--- config.mk ---
export PLATFORM = asap7
export DESIGN_NAME = ws2812b_receiver
export DESIGN_NICKNAME = d
export VERILOG_FILES = /design/src/rtl/ws2812b_pkg.sv /design/src/rtl/ws2812b_pulse_meter.sv /design/src/rtl/ws2812b_receiver.sv
export SDC_FILE = /design/constraint.sdc
export NUM_CORES = 1
export LEC_CHECK = 0
export ABC_AREA = 1
export BUFFER_PORTS_ARGS = -buffer_cell BUFx3_ASAP7_75t_R
export CORE_MARGIN = 1.5
export CORE_UTILIZATION = 42
export CORNER = BC
export DETAILED_ROUTE_END_ITERATION = 8
export GPL_TIMING_DRIVEN = 0
export SLEW_MARGIN = 40
export SYNTH_ARGS = -nofsm -noshare
export SYNTH_HDL_FRONTEND = slang
export SYNTH_SLANG_ARGS = --single-unit
--- constraint.sdc ---
# times in ps, capacitances in fF
create_clock -name CLK -period 280 [get_ports CLK]
set_input_delay 42 -clock CLK [delete_from_list [all_inputs] [get_ports CLK]]
set_output_delay 42 -clock CLK [all_outputs]
set_load 2 [all_outputs]
--- src/rtl/ws2812b_pkg.sv ---
// Shared WS2812B timing constants (20 MHz clock), pixel RAM geometry and receiver FSM states.
package ws2812b_pkg;

  localparam int unsigned T0HighCyc    = 8;
  localparam int unsigned T1HighCyc    = 16;
  localparam int unsigned BitPeriodCyc = 25;
  localparam int unsigned ResetCyc     = 1000;

  // Receive-side decode thresholds derived from the transmit timing.
  localparam int unsigned HighMinCyc = T0HighCyc / 2;
  localparam int unsigned BitThCyc   = (T0HighCyc + T1HighCyc) / 2;
  localparam int unsigned HighMaxCyc = BitPeriodCyc - 1;

  localparam int unsigned PixelW   = 24;
  localparam int unsigned RamDepth = 512;
  localparam int unsigned RamAw    = 10;

  typedef enum logic [1:0] {
    StSync,
    StWait,
    StHigh
  } rx_state_e;

endpackage

--- src/rtl/ws2812b_pulse_meter.sv ---
// Synchronizes the serial line, detects edges and measures high/low run lengths.
module ws2812b_pulse_meter #(
  parameter int unsigned HighW = 5,
  parameter int unsigned LowW  = 11
) (
  input  logic             clk_i,
  input  logic             rst_ni,
  input  logic             din_i,
  output logic             rise_o,
  output logic             fall_o,
  output logic [HighW-1:0] high_width_o,
  output logic [LowW-1:0]  low_count_o
);

  logic [1:0]       sync_q, sync_d;
  logic             prev_q, prev_d;
  logic [HighW-1:0] hi_q, hi_d;
  logic [LowW-1:0]  lo_q, lo_d;

  always_comb begin
    sync_d = {sync_q[0], din_i};
    prev_d = sync_q[1];
    hi_d   = '0;
    lo_d   = '0;
    // Each counter restarts when the line leaves its level and saturates at all-ones.
    if (sync_q[1]) begin
      hi_d = (hi_q == '1) ? hi_q : hi_q + 1'b1;
    end else begin
      lo_d = (lo_q == '1) ? lo_q : lo_q + 1'b1;
    end
  end

  always_ff @(posedge clk_i or negedge rst_ni) begin
    if (!rst_ni) begin
      sync_q <= '0;
      prev_q <= 1'b0;
      hi_q   <= '0;
      lo_q   <= '0;
    end else begin
      sync_q <= sync_d;
      prev_q <= prev_d;
      hi_q   <= hi_d;
      lo_q   <= lo_d;
    end
  end

  assign rise_o       = sync_q[1] & ~prev_q;
  assign fall_o       = ~sync_q[1] & prev_q;
  assign high_width_o = hi_q;
  assign low_count_o  = lo_q;

endmodule

--- src/rtl/ws2812b_receiver.sv ---
// WS2812B stream receiver: decodes NRZ bits into 24-bit pixels and writes them to the pixel RAM.
module ws2812b_receiver
  import ws2812b_pkg::*;
#(
  parameter int unsigned ADDR_WIDTH = RamAw,
  parameter int unsigned PIXEL_MAX  = RamDepth - 1,
  parameter int unsigned HIGH_MIN   = HighMinCyc,
  parameter int unsigned BIT_TH     = BitThCyc,
  parameter int unsigned HIGH_MAX   = HighMaxCyc,
  parameter int unsigned RESET_CNT  = ResetCyc
) (
  input  logic                  CLK,
  input  logic                  RESET,
  input  logic                  DIN,
  output logic [ADDR_WIDTH-1:0] RAM_ADDR,
  output logic [PixelW-1:0]     RAM_WDATA,
  output logic                  RAM_WE,
  output logic                  FRAME_DONE,
  output logic [ADDR_WIDTH:0]   PIXEL_COUNT,
  output logic                  ERR
);

  localparam int unsigned HighW   = $clog2(HIGH_MAX + 1);
  localparam int unsigned LowW    = $clog2(RESET_CNT + 1) + 1;
  localparam int unsigned BitIdxW = $clog2(PixelW);

  localparam logic [HighW-1:0]      HighMinL  = HighW'(HIGH_MIN);
  localparam logic [HighW-1:0]      BitThL    = HighW'(BIT_TH);
  localparam logic [HighW-1:0]      HighMaxL  = HighW'(HIGH_MAX);
  localparam logic [LowW-1:0]       ResetCntL = LowW'(RESET_CNT);
  localparam logic [ADDR_WIDTH-1:0] AddrMaxL  = ADDR_WIDTH'(PIXEL_MAX);
  localparam logic [ADDR_WIDTH:0]   PixMaxL   = (ADDR_WIDTH + 1)'(PIXEL_MAX);
  localparam logic [ADDR_WIDTH:0]   PixSatL   = (ADDR_WIDTH + 1)'(1 << ADDR_WIDTH);
  localparam logic [BitIdxW-1:0]    BitLastL  = BitIdxW'(PixelW - 1);

  logic             rise, fall;
  logic [HighW-1:0] high_width;
  logic [LowW-1:0]  low_count;

  ws2812b_pulse_meter #(
    .HighW (HighW),
    .LowW  (LowW)
  ) u_pulse_meter (
    .clk_i        (CLK),
    .rst_ni       (RESET),
    .din_i        (DIN),
    .rise_o       (rise),
    .fall_o       (fall),
    .high_width_o (high_width),
    .low_count_o  (low_count)
  );

  rx_state_e               state_q, state_d;
  // Holds the first 23 bits; the 24th is merged directly into the write word.
  logic [PixelW-2:0]       sr_q, sr_d;
  logic [BitIdxW-1:0]      bit_idx_q, bit_idx_d;
  logic [ADDR_WIDTH-1:0]   addr_q, addr_d;
  logic [ADDR_WIDTH:0]     pix_cnt_q, pix_cnt_d;
  logic                    pix_done_q, pix_done_d;
  logic                    we_q, we_d;
  logic [PixelW-1:0]       wdata_q, wdata_d;
  logic                    done_q, done_d;
  logic [ADDR_WIDTH:0]     pixel_count_q, pixel_count_d;
  logic                    err_q, err_d;

  logic reset_code, high_over, bit_val;

  assign reset_code = (low_count == ResetCntL);
  assign high_over  = (high_width >= HighMaxL);
  assign bit_val    = (high_width >= BitThL);

  always_ff @(posedge CLK or negedge RESET) begin
    if (!RESET) begin
      state_q <= StSync;
    end else begin
      state_q <= state_d;
    end
  end

  always_comb begin
    state_d = state_q;
    unique case (state_q)
      StSync:  if (reset_code) state_d = StWait;
      StWait:  if (rise) state_d = StHigh;
      StHigh: begin
        if (high_over) begin
          state_d = StSync;
        end else if (fall) begin
          state_d = StWait;
        end
      end
      default: state_d = StSync;
    endcase
  end

  always_comb begin
    sr_d          = sr_q;
    bit_idx_d     = bit_idx_q;
    addr_d        = addr_q;
    pix_cnt_d     = pix_cnt_q;
    pix_done_d    = 1'b0;
    we_d          = 1'b0;
    wdata_d       = wdata_q;
    done_d        = 1'b0;
    pixel_count_d = pixel_count_q;
    err_d         = err_q;

    // Advance the pixel index the cycle after a pixel completes, written or not.
    if (pix_done_q) begin
      if (addr_q != AddrMaxL) addr_d = addr_q + 1'b1;
      if (pix_cnt_q != PixSatL) pix_cnt_d = pix_cnt_q + 1'b1;
    end

    unique case (state_q)
      StWait: begin
        if (reset_code) begin
          done_d        = 1'b1;
          pixel_count_d = pix_cnt_q;
          addr_d        = '0;
          bit_idx_d     = '0;
          pix_cnt_d     = '0;
          sr_d          = '0;
          if (bit_idx_q != '0) err_d = 1'b1;
        end else if (rise && pix_cnt_q == '0) begin
          err_d = 1'b0;
        end
      end
      StHigh: begin
        if (high_over) begin
          err_d     = 1'b1;
          addr_d    = '0;
          bit_idx_d = '0;
          pix_cnt_d = '0;
          sr_d      = '0;
        end else if (fall && high_width >= HighMinL) begin
          sr_d = {sr_q[PixelW-3:0], bit_val};
          if (bit_idx_q == BitLastL) begin
            bit_idx_d  = '0;
            pix_done_d = 1'b1;
            if (pix_cnt_q > PixMaxL) begin
              err_d = 1'b1;
            end else begin
              we_d    = 1'b1;
              wdata_d = {sr_q, bit_val};
            end
          end else begin
            bit_idx_d = bit_idx_q + 1'b1;
          end
        end
      end
      default: ;
    endcase
  end

  always_ff @(posedge CLK or negedge RESET) begin
    if (!RESET) begin
      sr_q          <= '0;
      bit_idx_q     <= '0;
      addr_q        <= '0;
      pix_cnt_q     <= '0;
      pix_done_q    <= 1'b0;
      we_q          <= 1'b0;
      wdata_q       <= '0;
      done_q        <= 1'b0;
      pixel_count_q <= '0;
      err_q         <= 1'b0;
    end else begin
      sr_q          <= sr_d;
      bit_idx_q     <= bit_idx_d;
      addr_q        <= addr_d;
      pix_cnt_q     <= pix_cnt_d;
      pix_done_q    <= pix_done_d;
      we_q          <= we_d;
      wdata_q       <= wdata_d;
      done_q        <= done_d;
      pixel_count_q <= pixel_count_d;
      err_q         <= err_d;
    end
  end

  assign RAM_ADDR    = addr_q;
  assign RAM_WDATA   = wdata_q;
  assign RAM_WE      = we_q;
  assign FRAME_DONE  = done_q;
  assign PIXEL_COUNT = pixel_count_q;
  assign ERR         = err_q;

endmodule

======== Word level (Yosys, flattened, before mapping) ========
Cells that the tools add are included.
storage, ports and cells
  bits in writable memories ............... 0
  memories ................................ 0
  bits in registers ....................... 109
  bits in read-only memories .............. 0
  output and inout bits ................... 48
  bits in latches ......................... 0
  logic and storage cells ................. 107
  bits of input ports ..................... 3
cells by class
  order comparisons ....................... 4
  multipliers ............................. 0
  eq/ne operators ......................... 19
  multiplexer cells ....................... 47
  shift operators ......................... 0
  add/sub/neg operators ................... 5
  reductions and logical operators ........ 11
  div/mod/pow operators ................... 0
  bitwise gates (word level) .............. 6
operators by type and width
  operator                                                                           count
  23-bit 2-to-1 mux                                                                  3
  11-bit 2-to-1 mux                                                                  6
  23-bit one-hot mux with 2 select lines                                             1
  10-bit 2-to-1 mux                                                                  4
  5-bit 2-to-1 mux                                                                   6
  11-bit by 1-bit adder with 11-bit output (second input constant)                   2
  11-bit one-hot mux with 2 select lines                                             1
  10-bit one-hot mux with 2 select lines                                             1
  1-bit 2-to-1 mux                                                                   18
  3-bit inequality test (second input constant)                                      6
  11-bit by 10-bit equality test with 1-bit output (second input constant)           1
  11-bit equality test (second input constant)                                       1
  11-bit by 9-bit greater-than comparator with 1-bit output (second input constant)  1
  11-bit logical NOT                                                                 1
  11-bit inequality test (second input constant)                                     1
  10-bit by 1-bit adder with 10-bit output (second input constant)                   1
  5-bit by 1-bit adder with 5-bit output (second input constant)                     2
  5-bit equality test (second input constant)                                        2
  10-bit by 9-bit inequality test with 1-bit output (second input constant)          1
  5-bit one-hot mux with 2 select lines                                              1
  2-bit 2-to-1 mux                                                                   4
  2-bit inequality test (second input constant)                                      4
  2-bit one-hot mux with 3 select lines                                              1
  3-bit AND reduction                                                                2
  other kinds (16)                                                                   21

======== Depth between registers and ports, before layout ========
Gate-level depths: netlist (run 1).
  depth after elaboration ................. 6
  depth in mapped cells ................... 10
  gate-level depth less buffers ........... 10

======== Hierarchy ========
Synthesis (run 1) repeated with hierarchy kept, for this count alone.
second synthesis, totals
  cells, all modules ...................... 628
  area, all modules ....................... 88.049 um^2
modules (own cells, without submodules)
  module               area each (um^2)  seq. area each (um^2)  times used  cells each
  ws2812b_receiver     72.987            34.117                 1           530
  ws2812b_pulse_meter  15.061            7.203                  1           98

======== Worst setup path after synthesis (run 1) ========
No wires, ideal clock.
  kind .................................... register to register
  start ................................... register state_q[0]
  end ..................................... register sr_q[21]
  slack ................................... 73.1 ps
  clock period less this slack ............ 206.9 ps
  library setup time ...................... 14.6 ps
  stages on the path, launching flop included .. 11
  arrival time ............................ 192.3 ps
  required time ........................... 265.4 ps
  buffers on the path ..................... 2
  path through ............................ DFFASRHQNx1 INVx2 NOR2x2 NAND2x2 NAND2x1 AOI21x1 NOR2x2 BUFx6f BUFx12f NOR2x2 AO21x2
on the way
  cells in the longest elaborated chain, start to end .. 3
  elaborated cells between the ends (all ways) .. 7
  those cells by class .................... eq/ne: 4; mux: 1; reduce/logical: 2
RTL lines
  item                                                                                   RTL line                 RTL
  start, declared                                                                        ws2812b_receiver.sv:53   rx_state_e state_q, state_d;
  start signal, assigned                                                                 ws2812b_receiver.sv:74   state_q <= StSync;
  start signal, assigned                                                                 ws2812b_receiver.sv:76   state_q <= state_d;
  2-bit equality test or 2-bit by 1-bit equality test with 1-bit output (tied branches)  ws2812b_receiver.sv:114  unique case (state_q)
  3-bit inequality test (no line), or another cell as far along                          --
  3-bit AND reduction (no line)                                                          --
  end signal, assigned                                                                   ws2812b_receiver.sv:168  sr_q <= sr_d;
  end, declared                                                                          ws2812b_receiver.sv:55   logic [PixelW-2:0] sr_q, sr_d;
Several ways; a longest one is shown, not always the timed one.
A chain may end at the register's enable or synchronous reset.

======== Worst setup path in the final report (run 1) ========
  start ................................... register u_pulse_meter.lo_q[5] (netlist: u_pulse_meter.low_count_o[5])
  end ..................................... register pix_cnt_q[7]
on the way
  cells in the longest elaborated chain, start to end .. 3
RTL lines
  item                                              RTL line                   RTL
  start, declared                                   ws2812b_pulse_meter.sv:18  logic [LowW-1:0] lo_q, lo_d;
  start signal, assigned                            ws2812b_pulse_meter.sv:43  lo_q <= lo_d;
  11-bit by 10-bit equality test with 1-bit output  ws2812b_receiver.sv:68     assign reset_code = (low_count == ResetCntL);
  11-bit 2-to-1 mux                                 ws2812b_receiver.sv:116    if (reset_code) begin
  11-bit one-hot mux with 2 select lines            ws2812b_receiver.sv:114
  net pix_cnt_d[7]                                  ws2812b_receiver.sv:58     logic [ADDR_WIDTH:0] pix_cnt_q, pix_cnt_d;
  end signal, assigned                              ws2812b_receiver.sv:171    pix_cnt_q <= pix_cnt_d;
  end, declared                                     ws2812b_receiver.sv:58
The timed path passes the listed nets, and every way through them passes these cells.

==> results summary, run 1 <==
The setup slack after layout came out at 50.4 ps. The clock skew after layout is 5.13 ps. The peak clock frequency supported by timing came out at 4.36 GHz. Global routing used 6.03% of the available tracks across all layers. The floorplan die area came out at 302 µm². At the pin with the least slew margin, the transition time is 73.8 ps. In the global route stage, M4 resource usage came out at 1.60%. At the worst endpoint, the required time is 318 ps. The total count of max-transition violations in the final report is 0. From bottom edge to top edge, the die measures 17.4 µm.

The mean routed wirelength per cell came out at 1.62 µm. The clock network latency to the later pin of the worst-skew pair is 52 ps. The share of the yosys chip area belonging to registers is 47.6%. Of all nets on the critical path, the largest fanout is 10. Clock-pin slew was measured on the worst setup and hold paths at 25 ps. Entering global routing, the biggest net connects 46 pins. Combinational cells account for 6.5% of the total power. Once the clock tree was built, the resizer swapped 0 gates to a different size. The routing usage on M2 came out at 13.8%.

For this run, the post-layout net count is 788. The area added between synthesis and finish is 17.2%. The post-detailed-route count of antenna-violating nets came out at 0. The wire length of the first global-routing pass is 2460 µm. The share of layout cells above drive strength 1 is 29.0%. The class of the worst hold path is in2async. The hold violation total from the final report came out at 0. The element type at the critical path end is a flip-flop. The I/O pin count came out at 51. The part of the total power dissipated in sequential elements came out at 46.8%. The critical path is of the reg2reg type. The number of global-route vias before repair came to 5227. The data arrival time of the worst path came out at 268 ps. The synthesis warning total is 1. CTS placed an instance of BUFx4 at the clock tree root. The maximum buffer depth of the clock tree came out at 2. The internal cell power is 0.000449 W. The power spent charging and discharging nets came out at 0.000251 W. The proportion of total power due to net switching is 35.9%. The number of filler instances in the final layout is 1063. Dividing total power by cell area gives a power density of 6890 nW/µm². The total CTS buffers is 9. The post-layout minimum cycle time is 230 ps. Once the floorplan was initialized, standard cells occupied 43.2% of the core. The count of state elements after synthesis came out at 109. The startpoint identified for the worst register-to-register timing path is u_pulse_meter.low_count_o[5]$_DFFE_PN0P_. The area share of the largest cell type after synthesis is 47.6%. The weighted congestion at the end of routability-driven global placement came out at 0.549.

The total routed wire length on the M2 layer is 624 µm. The summed negative setup slack over all endpoints came out at 0 ps. The cell count after synthesis came out at 611. The via density per instance is 5.98. The worst supply voltage drop on vdd is 0.00305 V. The leakage power summed over all cells is 52.3 nW. The iteration-0 DRC count of the detailed router came out at 103. The placement row count came out at 52. In this run the critical register-to-register path is captured at pix_cnt_q[7]$_DFF_PN0_.

The overall overflow remaining after global route came out at 0. Setup violations remaining at the end of the flow were counted as 0. The final-layout worst hold slack came out at 5.78 ps. The flow ran to the end, and the final reports show no timing, DRC or antenna violations. TritonCTS built the clock tree. STA classifies the critical path startpoint as a flip-flop. The port buffer count came out at 50. Measured against its own limit, the worst slew margin works out to 76.9%.

The detailed placement HPWL came out at 1090 µm. Setup repair after global routing left no endpoint under its margin. The cell type with the largest total area after synthesis is DFFASRHQNx1. Of the total power, the clock network draws 46.7%. The placement-stage worst setup slack came out at 56.0 ps. The count of TritonRoute iterations in the first routing pass is 4. Of the available clock period, the critical path in the final layout requires 82.0%. Detailed routing placed a total of 81 µm of wire on M4. The number of cells on the worst reg-to-reg path is 10. The area of the mapped netlist came out at 86.8 µm². The number of H-tree levels came out at 3.

M2 is the most crowded layer. The flop-to-flop setup slack is 50 ps. The number of antenna diodes in the final layout is 0. Max-cap violations in this run came to 0.

In this run the standard cell core region covers 201 µm². The total vias in the final route came out at 5349. The count of clock tree sinks is 109. After synthesis, the mean cell area works out to 0.142 µm². The number of design rule violations left after detail routing came out at 0. The M3 capacity usage during global routing came out at 12.3%. The count of distinct cell types in the synthesized netlist is 34. After detailed routing, the M3 layer carries 714 µm of wire. After detailed placement, the total cell area comes to 99.6 µm². The post-route cell area is 102 µm². After synthesis, the cell types taking the most area are DFFASRHQNx1 (48%), NAND2x1 (6.9%), INVx1 (5.5%). The aggregate routed wire length came out at 1450 µm. The horizontal die dimension came out at 17.4 µm.
==> critical path, stage by stage, from the launching register on <==
cell and delay [ps]:
DFFASRHQNx1 56, INVx2 12, NAND2x2 10, NOR2x2 14
NAND2x2 11, NOR2x2 11, NAND2x2 19, NAND2x2 23
INVx4 13, BUFx6f 18, AND3x4 21
==> flip-flops by register name (all words and copies together) (netlist names) <==
signal / cells
bit_idx_q: 5
sr_q: 23
pix_done_q: 1
RAM_WE: 1
RAM_ADDR: 10
PIXEL_COUNT: 11
ERR: 1
u_pulse_meter.high_width_o: 5
state_q: 2
u_pulse_meter.sync_q: 2
pix_cnt_q: 11
u_pulse_meter.prev_q: 1
u_pulse_meter.low_count_o: 11
FRAME_DONE: 1
RAM_WDATA: 24
==> metal layers <==
metal / vias up / part of all wire, %
M7: - / 0
M5: 0 / 2.1
M2: 3021 / 43
M6: 0 / 0
M4: 32 / 5.6
M1: 2123 / -
M3: 173 / 49
==> metrics by stage <==
stage / total power [W] / util [%] / instances
2_1_floorplan: 0.000366 / - / 719
3_3_place_gp: 0.000380 / 49.2 / 873
3_5_place_dp: 0.000384 / 49.6 / 875
4_1_cts: 0.000711 / 50.6 / 894
5_1_grt: 0.000729 / 50.6 / 894
6_report: 0.000701 / 50.6 / 894
==> layout make-up <==
class / instances / area [µm²] / area share (%)
clock inverter: 6 / 0.846 / 0.831
timing repair buffer: 55 / 5.25 / 5.16
inverter: 120 / 5.42 / 5.33
buffer: 25 / 2.58 / 2.54
clock buffer: 10 / 1.09 / 1.07
tap: 104 / 3.03 / 2.98
multi-input combinational: 356 / 37.4 / 36.8
sequential: 109 / 41.3 / 40.6
tie: 109 / 4.77 / 4.69
==> cell usage after synthesis <==
cell type,number
INVx2,9
INVx4,1
OR3x1,1
BUFx6f,2
XOR2x2,7
OR2x2,2
BUFx2,13
AND3x4,8
BUFx3,4
AOI21x1,16
NAND2x1,68
INVx1,110
AO21x2,20
OAI21x1,9
NOR2x1,48
AND3x1,41
NAND2x2,8
NOR3x1,2
BUFx12f,2
AO21x1,32
AOI22x1,1
AND3x2,1
AND2x2,13
OA21x2,35
BUFx4f,4
XNOR2x2,1
NOR2x2,27
AND4x1,2
OR4x1,2
TIEHIx1,1
DFFASRHQNx1,109
NAND3x1,5
OA211x2,1
AOI211x1,6
==> power by group through the flow <==
stage | Sequential, W | Clock (W) | Combinational [W]
after floorplan | 0.000339 | 0 | 0.0000271
after global placement | 0.000339 | 0 | 0.0000404
after detailed placement | 0.000339 | 0 | 0.0000447
after CTS | 0.000328 | 0.000337 | 0.0000457
after global routing | 0.000328 | 0.000351 | 0.0000493
final | 0.000328 | 0.000327 | 0.0000458
==> how the worst max path moves through the flow <==
stage,from,endpoint,slack [ps]
floorplan,state_q[0]$_DFFE_PN0P_,sr_q[21]$_DFFE_PN0P_,73
finish,u_pulse_meter.low_count_o[5]$_DFFE_PN0P_,pix_cnt_q[7]$_DFF_PN0_,50
detailed placement,u_pulse_meter.low_count_o[5]$_DFFE_PN0P_,RAM_ADDR[4]$_DFF_PN0_,56
global placement,u_pulse_meter.low_count_o[5]$_DFFE_PN0P_,pix_cnt_q[7]$_DFF_PN0_,56
global route,u_pulse_meter.low_count_o[5]$_DFFE_PN0P_,pix_cnt_q[7]$_DFF_PN0_,42
CTS,u_pulse_meter.low_count_o[5]$_DFFE_PN0P_,RAM_ADDR[4]$_DFF_PN0_,52
==> what timing repair did <==
action / CTS / global route
hold endpoints to repair: 24 / 0
hold buffers: 3 / 0
setup buffers: 0 / 0
==> cell usage in the layout, fill, tap and decap left out, drive strengths merged <==
cell         n
NOR3         2
OR2          2
AOI211       6
AND3        50
NAND3        5
NAND2       76
CKINVDC      1
TIEHI      109
XNOR2        1
OR4          2
BUF         90
OA21        35
AND4         2
OR3          1
AOI21       16
INV        125
XOR2         7
OA211        1
AO21        52
AOI22        1
NOR2        75
AND2        13
OAI21        9
DFFASRHQN  109
==> logic make-up after synthesis <==
kind of cell	count (synthesis)	share of synthesized area (%)
buf+inv	145	9.22
compound gates	120	14.6
other cells	1	0.0504
flops	109	47.6
simple gates	228	27.1
xor+xnor	8	1.48
No activity file was read; power rests on OpenSTA's default activity.
==> run 2: changes to the inputs <==
clock period = 185 ps   (was 280 ps; I/O delays follow)
==> run 2 against run 1 <==
  * The flow now finishes with violations (negative setup slack)
  * Via count increased by 3.7%
  * Sequential share of layout area decreased by 3.2 points
  * Clock power increased by 45%
  * Final area increased by 8.5%
  * Sequential power increased by 51%
  * Wire length increased by 5.2%
  * Flip-flop and latch count unchanged
  * Worst setup slack got worse by 70 ps
  * Cell count increased by 6.3%
  * First-iteration DRC count decreased by 0.97%
  * Critical path depth unchanged
  * Critical path type unchanged
  * Largest cell class unchanged
==> results summary, run 2 (synthesis results as in run 1) <==
The worst setup path startpoint is state_q[1]$_DFFE_PN0P_. The worst hold path begins at DIN. The overall overflow remaining after global route is 0 (unchanged). The aggregate routed wire length was 1530 µm (+5.2%). The number of global-route vias before repair is 5355 (+2.4%). The cell count after placement came out at 875 (unchanged). The via density per instance was 5.84 (-2.4%).

The flop-to-flop setup slack was -19 ps (-70 ps). The root buffer cell is BUFx4. The total count of max-transition violations in the final report came to 0 (unchanged). The count of TritonRoute iterations in the first routing pass came to 4 (unchanged).

The clock edge transition at the registers on the reported setup and hold paths is 23 ps (-2 ps). The final reports fail on negative setup slack. The number of endpoints failing setup at the final stage came out at 81 (+81). The antenna cell count came out at 0 (unchanged).

Leaving out fill and tap cells, the most frequent cells in the layout are DFFASRHQNx1 (109), TIEHIx1 (109), INVx1 (101), BUFx3 (89), NAND2x1 (60). The min-delay analysis places its worst path in the category in2reg. The setup slack after layout came out at -19.2 ps (-69.6 ps). The maximum buffer depth of the clock tree is 2 (unchanged). The die span in y came out at 17.4 µm (unchanged). The area occupied by multi-input gates came out at 39.2 µm² (+4.8%).

The number of max-cap violations is 0 (unchanged). The clock network latency to the later pin of the worst-skew pair was 51 ps (about the same). TritonCTS built the clock tree. The core box area was 201 µm² (unchanged).

The peak clock frequency supported by timing came to 4.90 GHz (+12%). Compared with the post-synthesis result, the final layout area differs by 27.1%. The worst register-to-register path ends at sr_q[21]$_DFFE_PN0P_. The path depth of the worst reg2reg path came out at 10 (unchanged). Setup repair after global routing could not meet its margin everywhere. The leakage power summed over all cells is 65.9 nW (+26%). The I/O pin count is 51 (unchanged). The largest net degree at the start of global routing is 46 (unchanged).

The hold violation total from the final report came out at 0 (unchanged). The starting density of the core came out at 43.2% (unchanged). The total CTS buffers is 9 (unchanged). The aggregate global-route resource usage came to 6.37% (+0.34 points).

In this design, the largest share of critical-path delay is due to buffers and inverters. The number of H-tree levels is 3 (unchanged). The top fanout value on the critical path was 8 (-2).

The critical path goes through INVx2 > NOR2x2 > INVx2 > NAND2x1 > AOI21x1 > NOR2x2 > BUFx6f > BUFx12f > NOR2x2 > AO21x2. The placement row count was 52 (unchanged). The total power density per cell area came out at 9480 nW/µm² (+38%). The number of filler instances in the final layout came out at 1046 (-1.6%).

The hold path endpoint is u_pulse_meter.sync_q[0]$_DFF_PN0_. The iteration-0 DRC count of the detailed router came out at 102 (-0.97%). The clock skew after layout came out at 4.64 ps (-0.484 ps). The final worst-path cycle share came to 110% (+28 points). The transition time at the pin with the least slew margin is 84.6 ps (+10.8 ps).

The end-of-flow core utilization came to 54.9% (+4.3 points). The data arrival time of the worst path is 240 ps (-28 ps). The worst setup path is captured at a flip-flop. The detailed placement HPWL came to 1090 µm (-0.49%).

The horizontal die dimension is 17.4 µm (unchanged). The flip-flop count of the largest register, all copies and words added is 24 (unchanged). The worst stage delay on the critical path was 57 ps (about the same). The flow ran to the end, but the final reports show violations. The critical path data required time is 221 ps (-97 ps). The number of design rule violations left after detail routing came out at 0 (unchanged). The weighted congestion at the end of routability-driven global placement is 0.530 (-3.4%).

The worst hold path cell count came out at 4. The wire length of the first global-routing pass is 2570 µm (+4.7%). On the critical path, the stage with the largest delay is an instance of DFFASRHQNx1. In this run the critical register-to-register path is launched from state_q[1]$_DFFE_PN0P_.

The post-detailed-route count of antenna-violating nets is 0 (unchanged). The normalized max-slew margin came out at 73.6% (-3.4 points). The floorplan die area came out at 302 µm² (unchanged). The critical path is of the reg2reg type.

The total buffers and inverters traversed by the critical path came to 4 (+1). The register area is 41.3 µm² (unchanged). The port buffer count came out at 50 (unchanged).

The total vias in the final route came to 5547 (+3.7%). The non-filler instance count after layout came out at 950 (+6.3%). The number of nets in the final layout is 845 (+7.2%). The worst setup path is launched from a flip-flop. The count of clock tree sinks was 109 (unchanged). The summed negative setup slack over all endpoints came out at -935 ps (-935 ps). The most numerous cell type found on the critical path is NOR2x2. The worst supply voltage drop on vdd came to 0.00344 V (+13%). The post-layout minimum cycle time is 204 ps (-25.4 ps). The share of layout cells above drive strength 1 came to 37.5% (+8.5 points). The mean routed wirelength per cell came out at 1.61 µm (-1.0%).

The placement-stage worst setup slack is -38.3 ps (-94.3 ps).
==> run 2: cell types whose count changed in the layout (fill, tap and decap cells not counted), sizes merged <==
cell and change:
CKINVDC -1, BUF +57
==> run 2: repair_timing <==
item                       CTS  global route
hold buffers                 6             0
gates cloned                 7             0
gates resized for setup     54            27
setup endpoints to repair   92            94
hold endpoints to repair    24             0
pin swaps                   35            14
setup buffers               38            15
==> run 2: worst max path at each step <==
stage	end	slack [ps]	depth (start not counted)
after floorplan	sr_q[21]$_DFFE_PN0P_	-22	10
after global placement	RAM_ADDR[4]$_DFF_PN0_	-38	10
after detailed placement	pix_cnt_q[5]$_DFF_PN0_	-38	10
after CTS	sr_q[21]$_DFFE_PN0P_	-15	10
after global routing	sr_q[18]$_DFFE_PN0P_	-25	10
final	sr_q[21]$_DFFE_PN0P_	-19	10
==> run 2: stage by stage <==
| stage | power [W] | instance area [µm²] | hold WS [ps] |
|---|---|---|---|
| 4_1_cts | 0.00105 | 108 | 6.72 |
| 3_5_place_dp | 0.000581 | 99.8 | 28.0 |
| 5_1_grt | 0.00109 | 110 | 6.89 |
| 6_report | 0.00105 | 110 | 9.23 |
| 3_3_place_gp | 0.000574 | 99.1 | 28.1 |
| 2_1_floorplan | 0.000554 | 91.7 | 10.8 |
==> run 2: metal layers <==
metal  track usage (%)  vias to the layer above  wire length [µm]
M1                   -                     2235                 -
M2                15.0                     3080               627
M3                13.1                      198               793
M4                1.46                       34                80
M5                1.45                        0                23
M6                   0                        0                 0
M7                   0                        -                 0
==> run 2: final cells by class <==
type | instances | area share, %
timing repair buffer | 112 | 10.4
clock inverter | 5 | 0.383
tie | 109 | 4.32
multi-input combinational | 356 | 35.6
clock buffer | 10 | 1.04
sequential | 109 | 37.4
inverter | 120 | 5.10
tap | 104 | 2.75
buffer | 25 | 2.97
==> run 2: power breakdown <==
part | switching [W] | internal, W | total, W
Clock | 0.000301 | 0.000171 | 0.000473
Sequential | 0.00000473 | 0.000491 | 0.000496
Combinational | 0.0000545 | 0.0000226 | 0.0000771
==> run 2: worst min-delay path, cell delays in order <==
cell and delay (ps):
BUFx2 10, BUFx2 12, BUFx3 11, BUFx2 12
==> run 3: changes to the inputs <==
ABC_AREA = 0   (was 1)
==> run 3 against run 2 <==
  * The run still ends with negative setup slack unresolved
  * Critical path depth shrank 4
  * Clock power grew 19%
  * Sequential share of layout area grew 2.6 points
  * Die area shrank 8.8%
  * Area after synthesis shrank 11%
  * Critical endpoint is now RAM_WDATA[4]$_DFFE_PN0P_
  * Largest cell class unchanged
==> results summary, run 3 <==
The run finished, with violations left. The final reports fail on negative setup slack. The floorplan die area was 275 µm² (-8.8%). Setup repair after global routing could not meet its margin everywhere.

The number of cells produced by synthesis came out at 503 (-18%). The aggregate routed wire length is 1590 µm (+4.0%). The hold violation total from the final report is 0 (unchanged). The share of the yosys chip area belonging to registers is 53.2% (+5.6 points). The number of filler instances in the final layout is 973 (-7.0%). The cell count after placement came to 761 (-13%). The synthesis warning total came out at 1 (unchanged). The number of endpoints failing setup at the final stage is 84 (+3.7%). The iteration-0 DRC count of the detailed router came out at 121 (+19%). The capturing point of the worst reg2reg path is RAM_WDATA[4]$_DFFE_PN0P_.

The setup slack after layout is -27.0 ps (-7.87 ps). The placement row count is 49 (-5.8%). The post-layout minimum cycle time is 212 ps (+7.87 ps). The count of TritonRoute iterations in the first routing pass came out at 4 (unchanged). In the layout the commonest cells are BUFx3 (116), DFFASRHQNx1 (109), TIEHIx1 (109), INVx1 (69), OAI21x1 (33). The via density per instance came out at 6.61 (+13%). The startpoint identified for the worst register-to-register timing path is u_pulse_meter.high_width_o[3]$_DFFE_PN0P_. The worst setup path startpoint is u_pulse_meter.high_width_o[3]$_DFFE_PN0P_. The critical path's slowest cell is DFFASRHQNx1.

The total vias in the final route is 5673 (+2.3%). The number of design rule violations left after detail routing came out at 0 (unchanged). The clock network latency to the later pin of the worst-skew pair is 51 ps (about the same).

The end-of-flow core utilization came out at 57.5% (+2.6 points). TritonCTS built the clock tree. The die span in y is 16.6 µm (-4.5%). The area added between synthesis and finish came out at 32.8%. The per-instance average area after synthesis was 0.154 µm² (+8.7%). The mean routed wirelength per cell came out at 1.85 µm (+15%). The most common cell in the synthesized netlist is DFFASRHQNx1. The transition time at the pin with the least slew margin is 80.6 ps (-4.05 ps). The top fanout value on the critical path came out at 6 (-2).

The aggregate global-route resource usage is 6.92% (+0.55 points). The largest net degree at the start of global routing came out at 40 (-13%). The maximum buffer depth of the clock tree is 2 (unchanged). The register area is 41.3 µm² (unchanged). The peak clock frequency supported by timing is 4.72 GHz (-3.7%). By count the netlist is led by DFFASRHQNx1 (109), INVx1 (69), AND2x2 (34).

The total power density per cell area is 11000 nW/µm² (+16%). Broken down by cell family, the worst path's largest delay share belongs to simple AND/OR/NAND/NOR gates. The normalized max-slew margin is 74.8% (+1.3 points). The number of H-tree levels is 3 (unchanged). The worst stage delay on the critical path came out at 52 ps (-5 ps). The weighted congestion at the end of routability-driven global placement is 0.542 (+2.3%). The area occupied by multi-input gates is 32.6 µm² (-17%). The overall overflow remaining after global route came out at 0 (unchanged). The count of state elements after synthesis came out at 109 (unchanged). The horizontal die dimension was 16.6 µm (-4.5%). The summed negative setup slack over all endpoints is -1309 ps (-374 ps). The critical path depth in cells is 6 (-4).

The starting density of the core is 43.3% (+0.096 points). Ranked by total cell area, the synthesized netlist is headed by DFFASRHQNx1 (53%), OAI21x1 (5.0%), OR5x1 (4.1%). The worst setup path is launched from a flip-flop. The total CTS buffers is 9 (unchanged). The flip-flop count of the largest register, all copies and words added came to 24 (unchanged). The area share of the largest cell type after synthesis came to 53.2% (+5.6 points).

The count of clock tree sinks is 109 (unchanged). The signal on the critical path passes through AND3x1 > OR5x1 > OR4x2 > BUFx6f > AND2x4 > AOI21x1. The share of layout cells above drive strength 1 is 36.2% (-1.3 points).

The share of async-settable or async-resettable flops after synthesis was 100% (unchanged). The path depth of the worst reg2reg path is 6 (-4). STA classifies the critical path endpoint as a flip-flop. The kind of critical path is reg2reg. The count of distinct cell types in the synthesized netlist came out at 36 (+5.9%). The most critical setup path has its endpoint at RAM_WDATA[4]$_DFFE_PN0P_.

The clock edge transition at the registers on the reported setup and hold paths came out at 24 ps (about the same). The final total power came to 0.00113 W (+8.4%). The I/O pin count came out at 51 (unchanged). The total buffers and inverters traversed by the critical path is 1 (-3). The core box area is 179 µm² (-11%). The flop-to-flop setup slack came to -27 ps (-8 ps). The port buffer count came to 50 (unchanged). The area of the mapped netlist is 77.6 µm² (-11%). The total count of max-transition violations in the final report came out at 0 (unchanged).

The number of global-route vias before repair is 5088 (-5.0%). The number of max-cap violations is 0 (unchanged). The data arrival time of the worst path is 249 ps (+9 ps). The post-detailed-route count of antenna-violating nets is 0 (unchanged). The antenna cell count came out at 0 (unchanged). The tree is rooted in a BUFx4.

The critical path data required time is 222 ps (about the same). The path class of the tightest hold or removal check is in2reg. The final worst-path cycle share is 115% (+4.3 points). The clock skew after layout is 4.87 ps (+0.231 ps). The number of nets in the final layout came out at 758 (-10%). Among all flip-flop cells after synthesis, the most frequent one is DFFASRHQNx1.

The non-filler instance count after layout came out at 858 (-9.7%). The leakage power summed over all cells is 63.4 nW (-3.8%). The wire length of the first global-routing pass came to 2550 µm (-0.82%). The commonest non-fill, non-tap cell in the layout is BUFx3.

The worst supply voltage drop on vdd is 0.00508 V (+48%). The cell type with the largest total area after synthesis is DFFASRHQNx1. The detailed placement HPWL is 1060 µm (-2.9%).
run 3: changes by cell type after synthesis, moves of 24 or more:
cell,change
NOR2x1,-40
NAND2x1,-37
NOR2x2,-26
OR5x1,+27
INVx1,-41
OAI21x1,+24
AO21x1,-24
run 3: logic make-up after synthesis:
logic type | share of synthesized area [%]
AOI/OAI and AO/OA | 16.9
DFF | 53.2
other | 0.0563
buffers and inverters | 7.15
xor gates and xnor gates | 1.05
and+or+nand+nor | 21.6
run 3: final cells by class:
| cell class | count | area share (%) |
|---|---|---|
| flip-flops and latches | 109 | 40.1 |
| multi-input cells | 294 | 31.6 |
| repair buffers | 140 | 13.3 |
| tie cells | 109 | 4.62 |
| inverters | 70 | 2.98 |
| well taps | 98 | 2.77 |
| plain buffers | 22 | 2.49 |
| clock buffers | 13 | 1.74 |
| clock inverters | 3 | 0.452 |
run 3: how the worst min path moves through the flow:
| stage | start | endpoint | depth (start not counted) |
|---|---|---|---|
| after global routing | DIN | u_pulse_meter.sync_q[0]$_DFF_PN0_ | 4 |
| after CTS | DIN | u_pulse_meter.sync_q[0]$_DFF_PN0_ | 4 |
| after detailed placement | DIN | u_pulse_meter.sync_q[0]$_DFF_PN0_ | 1 |
| final | DIN | u_pulse_meter.sync_q[0]$_DFF_PN0_ | 4 |
| after global placement | DIN | u_pulse_meter.sync_q[0]$_DFF_PN0_ | 1 |
| after floorplan | RESET | ERR$_DFFE_PN0P_ | 0 |
run 3: through the flow:
step           instance area (µm²)  hold WS (ps)  setup WS [ps]
5_1_grt                        103          6.29          -32.8
6_report                       103          7.83          -27.0
4_1_cts                        102          6.62          -28.4
3_5_place_dp                  90.9          28.0          -52.6
2_1_floorplan                 83.0          10.8          -25.8
3_3_place_gp                  90.3          28.1          -51.6
run 3: worst min-delay path, stage by stage:
cell   delay, ps
BUFx2         10
BUFx2         12
BUFx3         11
BUFx2         12
run 3: repair_timing:
action	4_1_cts	5_1_grt
pin swaps	43	20
cloned	7	3
endpoints found under the hold margin	38	0
endpoints found under the setup margin	90	91
resized for setup	62	17
hold buffers	6	0
setup buffers	56	17
run 3: report_power, final:
part,leakage (nW),internal (W),switching [W],total [W]
combinational,50.7,0.0000226,0.0000527,0.0000754
sequential,10.9,0.000491,0.00000476,0.000496
clock,1.71,0.000262,0.000300,0.000562
run 3: layer usage:
metal,track usage (%),part of all wire [%],vias up,routed length [µm]
M1,-,-,2122,-
M2,17.3,42,3236,673
M3,13.3,49,279,783
M4,1.32,6.2,36,98
M5,1.82,2.0,0,32
M6,0,0,0,0
M7,0,0,-,0
